$ cat src/rtl/alu_result_drain.sv
// rtl/alu_result_drain.sv - single-entry buffer that drains a wide ALU result vector as narrow beats
module alu_result_drain #(
    parameter  int DATA_W = 256,
    parameter  int OUT_W  = 32,
    localparam int BEATS  = DATA_W / OUT_W,
    localparam int IDX_W  = (BEATS > 1) ? $clog2(BEATS) : 1
) (
    input  logic              clk,
    input  logic              rst,
    input  logic              in_valid,
    output logic              in_ready,
    input  logic [DATA_W-1:0] in_data,
    input  logic [1:0]        in_mode,
    output logic              out_valid,
    input  logic              out_ready,
    output logic [OUT_W-1:0]  out_data,
    output logic [IDX_W-1:0]  out_idx,
    output logic              out_last,
    output logic [1:0]        out_mode,
    output logic              busy
);

    localparam logic [IDX_W-1:0] LAST_IDX = IDX_W'(BEATS - 1);

    typedef enum logic {
        S_IDLE,
        S_SEND
    } state_t;

    state_t              state_q, state_d;
    logic [DATA_W-1:0]   buf_q, buf_d;
    logic [1:0]          mode_q, mode_d;
    logic [IDX_W-1:0]    idx_q, idx_d;
    logic                in_fire;
    logic                out_fire;

    always_comb begin
        state_d   = state_q;
        buf_d     = buf_q;
        mode_d    = mode_q;
        idx_d     = idx_q;
        out_valid = (state_q == S_SEND);
        out_last  = out_valid && (idx_q == LAST_IDX);
        // A consumed last beat frees the buffer in the same cycle.
        in_ready  = (state_q == S_IDLE) || (out_last && out_ready);
        in_fire   = in_valid && in_ready;
        out_fire  = out_valid && out_ready;

        if (in_fire) begin
            buf_d   = in_data;
            mode_d  = in_mode;
            idx_d   = '0;
            state_d = S_SEND;
        end else if (out_fire) begin
            if (out_last) begin
                idx_d   = '0;
                state_d = S_IDLE;
            end else begin
                idx_d = idx_q + 1'b1;
            end
        end
    end

    always_ff @(posedge clk) begin
        if (rst) begin
            state_q <= S_IDLE;
            buf_q   <= '0;
            mode_q  <= '0;
            idx_q   <= '0;
        end else begin
            state_q <= state_d;
            buf_q   <= buf_d;
            mode_q  <= mode_d;
            idx_q   <= idx_d;
        end
    end

    assign out_data = buf_q[idx_q*OUT_W +: OUT_W];
    assign out_idx  = idx_q;
    assign out_mode = mode_q;
    assign busy     = (state_q == S_SEND);

endmodule

$ cat config.mk
export PLATFORM = asap7
export DESIGN_NAME = alu_result_drain
export DESIGN_NICKNAME = d
export VERILOG_FILES = /design/src/rtl/alu_result_drain.sv
export SDC_FILE = /design/constraint.sdc
export NUM_CORES = 1
export LEC_CHECK = 0
export ABC_AREA = 1
export BUFFER_PORTS_ARGS = -buffer_cell BUFx2_ASAP7_75t_R
export CAP_MARGIN = 10
export CORE_UTILIZATION = 58
export CORNER = BC
export CTS_CLUSTER_SIZE = 40
export DETAILED_ROUTE_END_ITERATION = 10
export PLACE_DENSITY_LB_ADDON = 0.05
export SYNTH_ARGS = -nofsm -noshare
export SYNTH_HDL_FRONTEND = slang
export SYNTH_SLANG_ARGS = --single-unit
export TNS_END_PERCENT = 1
$ cat constraint.sdc
# times in ps, capacitances in fF
create_clock -name clk -period 220 [get_ports clk]
set_input_delay 22 -clock clk [delete_from_list [all_inputs] [get_ports clk]]
set_output_delay 22 -clock clk [all_outputs]
set_load 3 [all_outputs]
== Word level (Yosys, flattened, before mapping) ==
Cells that the tools add are included.

* Register bits after elaboration: 262

* Multiplexer cells: 4
* Add/subtract/negate cells: 1
* Reductions and logical operators: 9
* Equal/unequal tests: 1
* Shifts and indexed selects: 1
* Bitwise operators: 1

{| class="wikitable"
|+ Operators by type and width
! cell !! count
|-
| 256-bit by 9-bit variable part select with 32-bit output || 1
|-
| 1-bit logical AND || 4
|-
| 2-bit nonzero test || 2
|-
| 3-bit by 1-bit adder with 3-bit output, second input constant || 1
|-
| 3-bit equality test, second input constant || 1
|-
| 1-bit two-way mux || 3
|-
| 3-bit two-way mux || 1
|-
| 2-bit AND reduction || 1
|-
| 2-bit OR reduction || 1
|-
| 1-bit logical OR || 1
|-
| 1-bit NOT || 1
|}

== Depth between registers and ports, before layout ==
Gate-level depths: netlist of run 1.

* Depth after elaboration: 7
* Gate-level depth with buffers: 9
* Gate-level depth less buffers: 6

== Least setup slack after synthesis of run 1 ==
Ideal clock, no wire load.

* Path type: flip-flop to output port
* From: register idx_q[0], in the netlist out_idx[0]
* To: output out_data[22]
* Arrival: 170.3 ps
* Path slack: 27.7 ps
* Data required time: 198.0 ps
* Stages on the path, launching flop included: 8
* Buffers on the path: 3
* Cells stage by stage: DFFHQNx1 -> BUFx3 -> INVx2 -> BUFx3 -> BUFx2 -> AOI21x1 -> OAI21x1 -> NAND2x1

* Word-level cells in the longest chain between the ends: 1

{| class="wikitable"
|+ RTL lines
! item !! line !! source
|-
| start, declared || 33 || <nowiki>logic [IDX_W-1:0] idx_q, idx_d;</nowiki>
|-
| start signal, assigned || 74 || <nowiki>idx_q <= idx_d;</nowiki>
|-
| 256-bit by 9-bit variable part select with 32-bit output || 78 || <nowiki>assign out_data = buf_q[idx_q*OUT_W +: OUT_W];</nowiki>
|-
| end, declared || 16 || <nowiki>output logic [OUT_W-1:0] out_data,</nowiki>
|}

No other way between the ends.

== Worst setup path after layout of run 1 ==
* From: register idx_q[1], in the netlist out_idx[1]
* To: output out_data[19]

Same word-level chain as after synthesis.

==> impl_results.md, run 1 <==
* Status: finished with violations
* Failing checks: setup timing
* Sw Pwr at 1560 uW
* Reg2reg end: buf_q[243]
* CP max stage cell: DFFHQNx2
* Fin crit period at 281 ps
* Post-DP HPWL at 4520 um
* Clock-pin slew on the worst setup and hold paths at 13 ps
* Core ar. at 423 um2
* Starting density of the core at 58.7%
* Cell count along the critical path at 7
* Clock Latency Late Sink at 71 ps
* CP required at 198 ps
* Worst slew pin tran at 152 ps
* Worst setup SP type: flop
* RR Startpoint: out_idx[0]
* Synth Instances at 1920
* Power, Total at 5080 uW
* P&R area growth vs syn at 38.1%
* Top-area cell type share of the netlist area at 30.7%
* Detailed-route vias per instance at 7.13
* Power density over cell area at 14800 nW/um2
* IO Pins at 303
* Crit end category: primary output
* Total Wirelength at 7630 um
* Worst Hold Depth at 6
* Yosys top cell by area: DFFHQNx1
* M3 Routed Length at 3940 um
* CP cell instances: INVx3 > BUFx12f > AO21x1 > AOI21x1 > OAI21x1 > NAND2x1 > BUFx3
* Combinational fraction of design power at 28.7%
* WL/cell at 2.42 um
* Clock buffer depth at 3
* Detailed Routing Iterations Pass 1 at 6
* Final Instance Area at 343 um2
* Worst Hold Class: in2reg
* Number of synthesis warnings at 1
* Vias at 22.5k
* Endpoints failing setup at 155
* Final count of pins violating max slew at 0
* Sink Count at 262
* Largest net degree at the start of global routing at 46
* # diodes at 0
* Hold_ws at 4.15 ps
* Sw Share at 30.6%
* R2R depth at 9
* CTS Buf Count at 34
* CTS tree: built
* Hold Path Origin: in_data[164]
* DRT M2 WL at 2550 um
* Crit share post-route at 128%
* VDD IR max at 0.00854 V
* FMAX at 3560 MHz
* DRC violation count after routing at 0
* Critical Path AT at 259 ps
* Routability congestion estimate at 0.612
* Clock Power Share at 31.9%
* Place WS at 7.13 ps
* M4 Routed Length at 848 um
* H-tree depth at 2
* Vias in the first global route at 19.1k
* Max stage delay on crit path at 49 ps
* Worst reg-to-reg setup slack at -8 ps
* Post-synthesis cell type count at 22
* Layout cell share with drive strength beyond 1 at 44.8%
* Initial DRC Count at 423
* Sequential share of power at 39.4%
* Leak pwr at 0.210 uW
* Nets@finish at 3248
* Die area at 515 um2
* # rows at 76
* First-pass GRT wire length at 10300 um
* Worst Hold Path EP: buf_q[164]
* Setup Skew at 3.61 ps
* Remaining global-route overflow at 0
* Setup Crit Path Kind: reg2out
* Final hold violations at 0
* Syn Area/Cell at 0.129 um2
* CP max FO at 38
* Worst path bufs/invs at 3
* Number of port buffers at 302
* Synth area leaders: DFFHQNx1, NAND3x1, AOI21x1
* Seq/Total Area, Yosys at 30.7%
* Int Pwr at 3520 uW
* Max Cap Viol at 0
* Syn_nets at 2182
* Global-route usage over all layers at 15.8%
* Root Buffer: BUFx4
* #FFs+latches synth at 262
* Final antenna-violating net count at 0
* Syn Std Cell Area at 249 um2
* Crit-path leading delay family: flip-flops
* Die W at 22.7 um
* Final core occ at 81.1%
* Rel. slew slack at 52.6%
* Die Ht at 22.7 um
* RSZ-0062 raised after global routing: yes
* Placed inst area at 271 um2
* Final setup margin at -60.9 ps
==> placed cells by master (no fill, tap or decap), drive strengths merged <==
master / instances
XOR2: 1
DFFHQN: 262
NAND2: 34
NOR2: 127
AO22: 3
BUF: 1276
INV: 268
NAND3: 258
AO21: 66
OA21: 60
NOR3: 1
OAI21: 323
AOI21: 325
OAI22: 2
==> repair_timing <==
item	in CTS	in global routing
setup buffers	10	0
pin swaps	24	12
hold endpoints to repair	262	222
cloned	8	1
hold buffers	473	325
resized for setup	67	11
setup endpoints to repair	37	272
==> cell usage after synthesis <==
master,instances
AO21x1,66
AO22x1,3
AOI21x1,325
BUFx2,136
BUFx3,17
BUFx4,11
BUFx4f,1
BUFx5,4
BUFx6f,23
DFFHQNx1,262
INVx1,264
INVx2,1
INVx4,1
NAND2x1,34
NAND3x1,258
NOR2x1,126
NOR2x2,1
NOR3x1,1
OA21x2,60
OAI21x1,323
OAI22x1,2
XOR2x2,1
==> layer usage <==
layer	GRT usage, %	vias to the layer above	part of all wire (%)
M4	3.36	274	11
M7	0	-	0
M3	32.7	1700	52
M5	4.01	0	3.8
M2	36.7	12100	33
M1	-	8495	-
M6	0	0	0
==> logic make-up after synthesis <==
logic type / Yosys count / synth area share [%]
compound gates: 779 / 35.5
xor+xnor: 1 / 0.0645
buf+inv: 458 / 11.3
flops: 262 / 30.7
simple gates: 420 / 22.4
==> how the worst max path moves through the flow <==
stage | startpoint | to | slack (ps)
after floorplan | out_idx[0] | out_data[22] | 28
after CTS | out_idx[0] | out_data[19] | -58
final | out_idx[1] | out_data[19] | -61
after global placement | out_idx[0] | out_data[27] | 7
after global routing | out_idx[0] | out_data[14] | -70
after detailed placement | out_idx[0] | out_data[25] | 7
==> power by group through the flow <==
| stage | logic, uW | clock network, uW | registers (uW) |
|---|---|---|---|
| after CTS | 1300 | 1620 | 2000 |
| after global placement | 1070 | 0 | 2050 |
| final | 1460 | 1620 | 2000 |
| after detailed placement | 1070 | 0 | 2050 |
| after floorplan | 823 | 0 | 2040 |
| after global routing | 1500 | 1680 | 2010 |
==> stage by stage <==
step	setup TNS (ps)	instances
finish	-2260	3158
global route	-3349	3158
global placement	0	2286
detailed placement	0	2286
CTS	-1848	2833
floorplan	0	1920
==> tightest hold or removal path, stage by stage <==
cell     delay [ps]
BUFx2            10
BUFx2            12
BUFx2            13
NAND3x1           9
BUFx2            14
AOI21x1           6
==> sequential cells by signal (all words and copies together), names as in the netlist <==
signal and count:
buf_q 256, out_idx 3, out_mode 2, busy 1
==> final cells by class <==
| cell class | count | area [um2] |
|---|---|---|
| Clock buffer | 55 | 8.28 |
| Timing Repair Buffer | 1221 | 98.0 |
| Clock inverter | 1 | 0.0729 |
| Multi-Input combinational cell | 1200 | 144 |
| Fill cell | 1703 | 80.1 |
| Sequential cell | 262 | 76.5 |
| Timing Repair inverter | 1 | 0.0875 |
| Tap cell | 152 | 4.43 |
| Inverter | 266 | 11.8 |
Note: power is estimated with default switching activity, not from simulation.
==> run 2, diff against run 1 <==
Settings changed: HOLD_SLACK_MARGIN set to 8.0.
==> impl_results.md, run 2 (same netlist as run 1, synthesis figures left out) <==
* Status: finished with violations
* Failing checks: setup timing
* Power density over cell area at 14400 nW/um2 (-2.6%)
* Routability congestion estimate at 0.612 (unchanged)
* Vias in the first global route at 19.1k (unchanged)
* Cells after DPL at 2286 (unchanged)
* Remaining global-route overflow at 0 (unchanged)
* Worst slew pin tran at 178 ps (+26.3 ps)
* P&R area growth vs syn at 45.1%
* Leading cell type in the layout, fill and taps excluded: BUFx2
* Die area at 515 um2 (unchanged)
* M4 Routed Length at 973 um (+15%)
* Clock Latency Late Sink at 71 ps (about the same)
* Root Buffer: BUFx4
* Worst setup SP type: flop
* Starting density of the core at 58.7% (unchanged)
* Worst reg-to-reg setup slack at -17 ps (-9 ps)
* Max stage delay on crit path at 49 ps (about the same)
* Most frequent cells in the layout: BUFx2, AOI21x1, OAI21x1
* Leak pwr at 0.221 uW (+5.0%)
* CP required at 198 ps (about the same)
* Die Ht at 22.7 um (unchanged)
* Fin crit period at 282 ps (+1.46 ps)
* Largest net degree at the start of global routing at 46 (unchanged)
* Final setup margin at -62.4 ps (-1.46 ps)
* Setup Crit Path Kind: reg2out
* Final TNS setup at -2494 ps (-234 ps)
* Max Cap Viol at 0 (unchanged)
* Post-DP HPWL at 4520 um (unchanged)
* Final antenna-violating net count at 0 (unchanged)
* Non-filler instance count after layout at 3397 (+7.6%)
* Global-route usage over all layers at 15.8% (unchanged)
* Layout cell share with drive strength beyond 1 at 48.9% (+4.1 points)
* CP max stage cell: DFFHQNx2
* Endpoints failing setup at 182 (+17%)
* Reg2reg end: buf_q[221]
* Place WS at 7.13 ps (unchanged)
* Detailed-route vias per instance at 7.14 (about the same)
* Total Wirelength at 8450 um (+11%)
* Crit share post-route at 128% (+0.67 points)
* WL/cell at 2.49 um (+2.9%)
* Vias at 24.3k (+7.7%)
* R2R depth at 9 (unchanged)
* M3 Routed Length at 4350 um (+10%)
* Critical Path AT at 260 ps (about the same)
* Nets@finish at 3487 (+7.4%)
* CTS Buf Count at 34 (unchanged)
* Initial DRC Count at 452 (+6.9%)
* Clock-pin slew on the worst setup and hold paths at 11 ps (-2 ps)
* # rows at 76 (unchanged)
* RSZ-0062 raised after global routing: yes
* CP cell instances: INVx3 > BUFx6f > AO21x1 > AOI21x1 > OAI21x1 > NAND2x1 > BUFx3
* Worst Hold Depth at 6 (unchanged)
* Worst Hold Class: in2reg
* Number of port buffers at 302 (unchanged)
* Core ar. at 423 um2 (unchanged)
* Die W at 22.7 um (unchanged)
* RR Startpoint: out_idx[0]
* Rel. slew slack at 44.4% (-8.2 points)
* First-pass GRT wire length at 10300 um (unchanged)
* FMAX at 3540 MHz (-0.52%)
* Setup Skew at 4.10 ps (+0.494 ps)
* # diodes at 0 (unchanged)
* CP max FO at 38 (unchanged)
* Hold Path Origin: in_data[109]
* VDD IR max at 0.00878 V (+2.8%)
* Final core occ at 85.2% (+4.1 points)
* IO Pins at 303 (unchanged)
* CTS tree: built
* Max reg flops at 256 (unchanged)
* Clock buffer depth at 3 (unchanged)
* Final hold violations at 0 (unchanged)
* H-tree depth at 2 (unchanged)
* Final count of pins violating max slew at 0 (unchanged)
* Worst Hold Path EP: buf_q[109]
* Crit end category: primary output
* DRT M2 WL at 2690 um (+5.6%)
* DRC violation count after routing at 0 (unchanged)
* Largest reg by FF count: buf_q
* Sink Count at 262 (unchanged)
* Detailed Routing Iterations Pass 1 at 6 (unchanged)
[run 2: area by class of cell]
type / instances / area, um2
clock buffers: 55 / 8.28
clock inverters: 1 / 0.0729
fillers: 1506 / 62.6
inverters: 266 / 11.8
multi-input cells: 1200 / 144
flip-flops and latches: 262 / 76.5
well taps: 152 / 4.43
repair buffers: 1460 / 115
repair inverters: 1 / 0.0875
[run 2: routing by layer]
| layer | global-route usage, % | vias to the layer above | part of all wire [%] |
|---|---|---|---|
| M7 | 0 | - | 0 |
| M6 | 0 | 0 | 0.012 |
| M5 | 4.01 | 2 | 5.1 |
| M4 | 3.36 | 365 | 12 |
| M3 | 32.7 | 2068 | 52 |
| M2 | 36.7 | 12800 | 32 |
| M1 | - | 8973 | - |
[run 2: worst max-delay path: cells and delay by family (launching register included)]
kind,cells,cell delay (ps)
buffers and inverters,3,50
DFF,1,49
and+or+nand+nor,1,16
AOI/OAI and AO/OA,3,53
[run 2: worst max-delay path by stage]
stage | start | to | slack [ps] | cells past startpoint
floorplan | out_idx[0] | out_data[22] | 28 | 7
global placement | out_idx[0] | out_data[27] | 7 | 6
detailed placement | out_idx[0] | out_data[25] | 7 | 6
CTS | out_idx[0] | out_data[19] | -58 | 8
global route | out_idx[0] | out_data[10] | -70 | 8
finish | out_idx[1] | out_data[16] | -62 | 7
[run 2: power breakdown]
group / total (uW) / switching [uW] / internal [uW]
logic: 1570 / 836 / 733
registers: 2000 / 78.1 / 1930
clock network: 1630 / 690 / 937
total: 5200 / 1600 / 3600
[run 2: what timing repair did]
| item | CTS | global route |
|---|---|---|
| setup buffers | 10 | 0 |
| pin swaps | 24 | 12 |
| gates cloned | 8 | 1 |
| endpoints found under the hold margin | 262 | 262 |
| hold buffers | 473 | 564 |
| setup endpoints to repair | 37 | 272 |
| resized for setup | 67 | 11 |
[run 2: stage by stage]
| stage | power (uW) | hold slack, ps | instance area [um2] |
|---|---|---|---|
| after floorplan | 2860 | 28.5 | 249 |
| after global placement | 3120 | 42.2 | 271 |
| after detailed placement | 3130 | 42.3 | 271 |
| after CTS | 4920 | -31.8 | 319 |
| after global routing | 5300 | 9.20 | 361 |
| final | 5200 | 14.4 | 361 |
==> run 3, diff against run 2 <==
Settings changed: CORE_MARGIN set to 2.5.
==> impl_results.md, run 3 (same netlist as run 1, synthesis figures left out) <==
* Critical Path AT at 266 ps (+6 ps)
* Final setup margin at -68.1 ps (-5.73 ps)
* Max Cap Viol at 0 (unchanged)
* WL/cell at 2.64 um (+6.1%)
* CTS tree: built
* Non-filler instance count after layout at 3405 (+0.24%)
* First-pass GRT wire length at 10700 um (+4.2%)
* Max reg flops at 256 (unchanged)
* Crit-path leading delay family: flip-flops
* Setup Crit Path Kind: reg2out
* Final count of pins violating max slew at 0 (unchanged)
* M2 usage at 27.7% (-9.0 points)
* Initial DRC Count at 438 (-3.1%)
* R2R depth at 9 (unchanged)
* Most frequent cells in the layout: BUFx2, AOI21x1, OAI21x1
* FMAX at 3470 MHz (-2.0%)
* Die area at 661 um2 (+28%)
* Fillers at 1502 (-0.27%)
* IO Pins at 303 (unchanged)
* CP cell instances: INVx3 > BUFx10 > AO21x1 > AOI21x1 > OAI21x1 > NAND2x1 > BUFx3
* Worst setup SP type: flop
* # rows at 75 (-1.3%)
* CP max FO at 46 (+21%)
* # diodes at 0 (unchanged)
* Routability congestion estimate at 0.573 (-6.4%)
* CTS Buf Count at 31 (-8.8%)
* Endpoints failing setup at 215 (+18%)
* Power density over cell area at 14200 nW/um2 (-1.2%)
* M4 usage at 4.35% (+0.99 points)
* M3 Routed Length at 4490 um (+3.1%)
* Sink Count at 262 (unchanged)
* Clock Latency Late Sink at 78 ps (+7 ps)
* Max stage delay on crit path at 50 ps (about the same)
* Vias in the first global route at 18.9k (-0.66%)
* P&R area growth vs syn at 45.6%
* Nets@finish at 3494 (+0.20%)
* Die W at 25.7 um (+13%)
* Final hold violations at 44 (+44)
* Worst Hold Class: in2reg
* Cell count along the critical path at 7 (unchanged)
* Reg2reg end: buf_q[153]
* VDD IR max at 0.00709 V (-19%)
* DRT M2 WL at 2750 um (+2.0%)
* Largest net degree at the start of global routing at 50 (+8.7%)
* Clock-pin slew on the worst setup and hold paths at 15 ps (+4 ps)
* CP max stage cell: DFFHQNx2
* H-tree depth at 1 (-1)
* GRT busiest layer: M2
* Core ar. at 418 um2 (-1.3%)
* Number of port buffers at 302 (unchanged)
* Total Wirelength at 8980 um (+6.3%)
* Detailed Routing Iterations Pass 1 at 7 (+1)
* Cells after DPL at 2292 (+0.26%)
* Global-route usage over all layers at 12.6% (-3.2 points)
* Starting density of the core at 59.5% (+0.78 points)
* Remaining global-route overflow at 0 (unchanged)
* Largest reg by FF count: buf_q
* Post-DP HPWL at 5080 um (+12%)
* Setup Skew at 5.01 ps (+0.903 ps)
* Fin crit period at 288 ps (+5.73 ps)
* Hold_ws at -13.2 ps (-27.6 ps)
* Final TNS setup at -3116 ps (-622 ps)
* Final antenna-violating net count at 0 (unchanged)
* Detailed-route vias per instance at 7.24 (+1.4%)
* Root Buffer: BUFx4
* Layout cell share with drive strength beyond 1 at 49.3% (+0.37 points)
* Worst Setup EP: out_data[12]
* CP required at 198 ps (about the same)
* Crit share post-route at 131% (+2.6 points)
* Crit end category: primary output
* Worst path bufs/invs at 3 (unchanged)
* Leak pwr at 0.222 uW (+0.42%)
* RSZ-0062 raised after global routing: yes
* Worst slew pin tran at 212 ps (+33.9 ps)
* Rel. slew slack at 33.8% (-11 points)
* Vias at 24.7k (+1.7%)
* Clock buffer depth at 3 (unchanged)
* Place WS at 6.86 ps (-0.271 ps)
* Worst Setup SP: out_idx[1]
* Status: finished with violations
* Die Ht at 25.7 um (+13%)
* Hold Path Origin: in_data[99]
* Leading cell type in the layout, fill and taps excluded: BUFx2
* RR Startpoint: out_idx[0]
* Worst reg-to-reg setup slack at -14 ps (+3 ps)
* Failing checks: hold timing, setup timing
* M4 Routed Length at 1220 um (+26%)
* GRT M3 Usage at 25.2% (-7.5 points)
* DRC violation count after routing at 0 (unchanged)
run 3: how the worst min path moves through the flow:
stage | to | slack (ps) | depth (start not counted)
detailed placement | buf_q[221] | 42 | 3
finish | buf_q[99] | -13 | 5
floorplan | buf_q[0] | 28 | 2
global placement | buf_q[245] | 42 | 3
CTS | buf_q[174] | -38 | 3
global route | buf_q[99] | -17 | 5
run 3: metal layers:
layer,vias up,part of all wire (%)
M1,8989,-
M2,13100,31
M3,2220,50
M4,378,14
M5,10,5.8
M6,0,0.022
M7,-,0
run 3: worst reg2reg max path, stage by stage, from the launching register on:
cell and delay, ps:
DFFHQNx3 52, BUFx6f 17, BUFx12f 14, BUFx4f 15, NOR3x2 11, AOI21x1 21
BUFx6f 24, BUFx6f 36, OAI21x1 17, AOI21x1 10
run 3: final cells by class:
class	instances	area [um2]	share of cell area, %
timing repair inverter	1	0.146	0.0403
sequential	262	76.5	21.1
inverter	266	11.9	3.29
multi-input combinational	1200	144	39.9
clock buffer	55	7.89	2.18
timing repair buffer	1470	117	32.2
tap	150	4.37	1.21
clock inverter	1	0.0729	0.0201
run 3: what timing repair did:
item                                    4_1_cts  5_1_grt
cloned                                        7        0
hold endpoints to repair                    262      261
hold buffers                                474      569
pin swaps                                    26       14
endpoints found under the setup margin       37      264
setup buffers                                 7        0
resized for setup                            98       23
run 3: power breakdown:
group | total, uW | leakage (uW) | switching (uW) | internal (uW)
Clock | 1570 | 0.00656 | 699 | 870
Combinational | 1580 | 0.172 | 842 | 739
Sequential | 2010 | 0.0428 | 80.7 | 1920
run 3: stage by stage:
| step | cell area [um2] | power, uW | util (%) |
|---|---|---|---|
| 6_report | 362 | 5160 | 86.6 |
| 5_1_grt | 362 | 5240 | 86.6 |
| 4_1_cts | 320 | 4850 | 76.5 |
| 3_5_place_dp | 272 | 3130 | 65.1 |
| 3_3_place_gp | 272 | 3120 | 65.1 |
| 2_1_floorplan | 249 | 2860 | - |
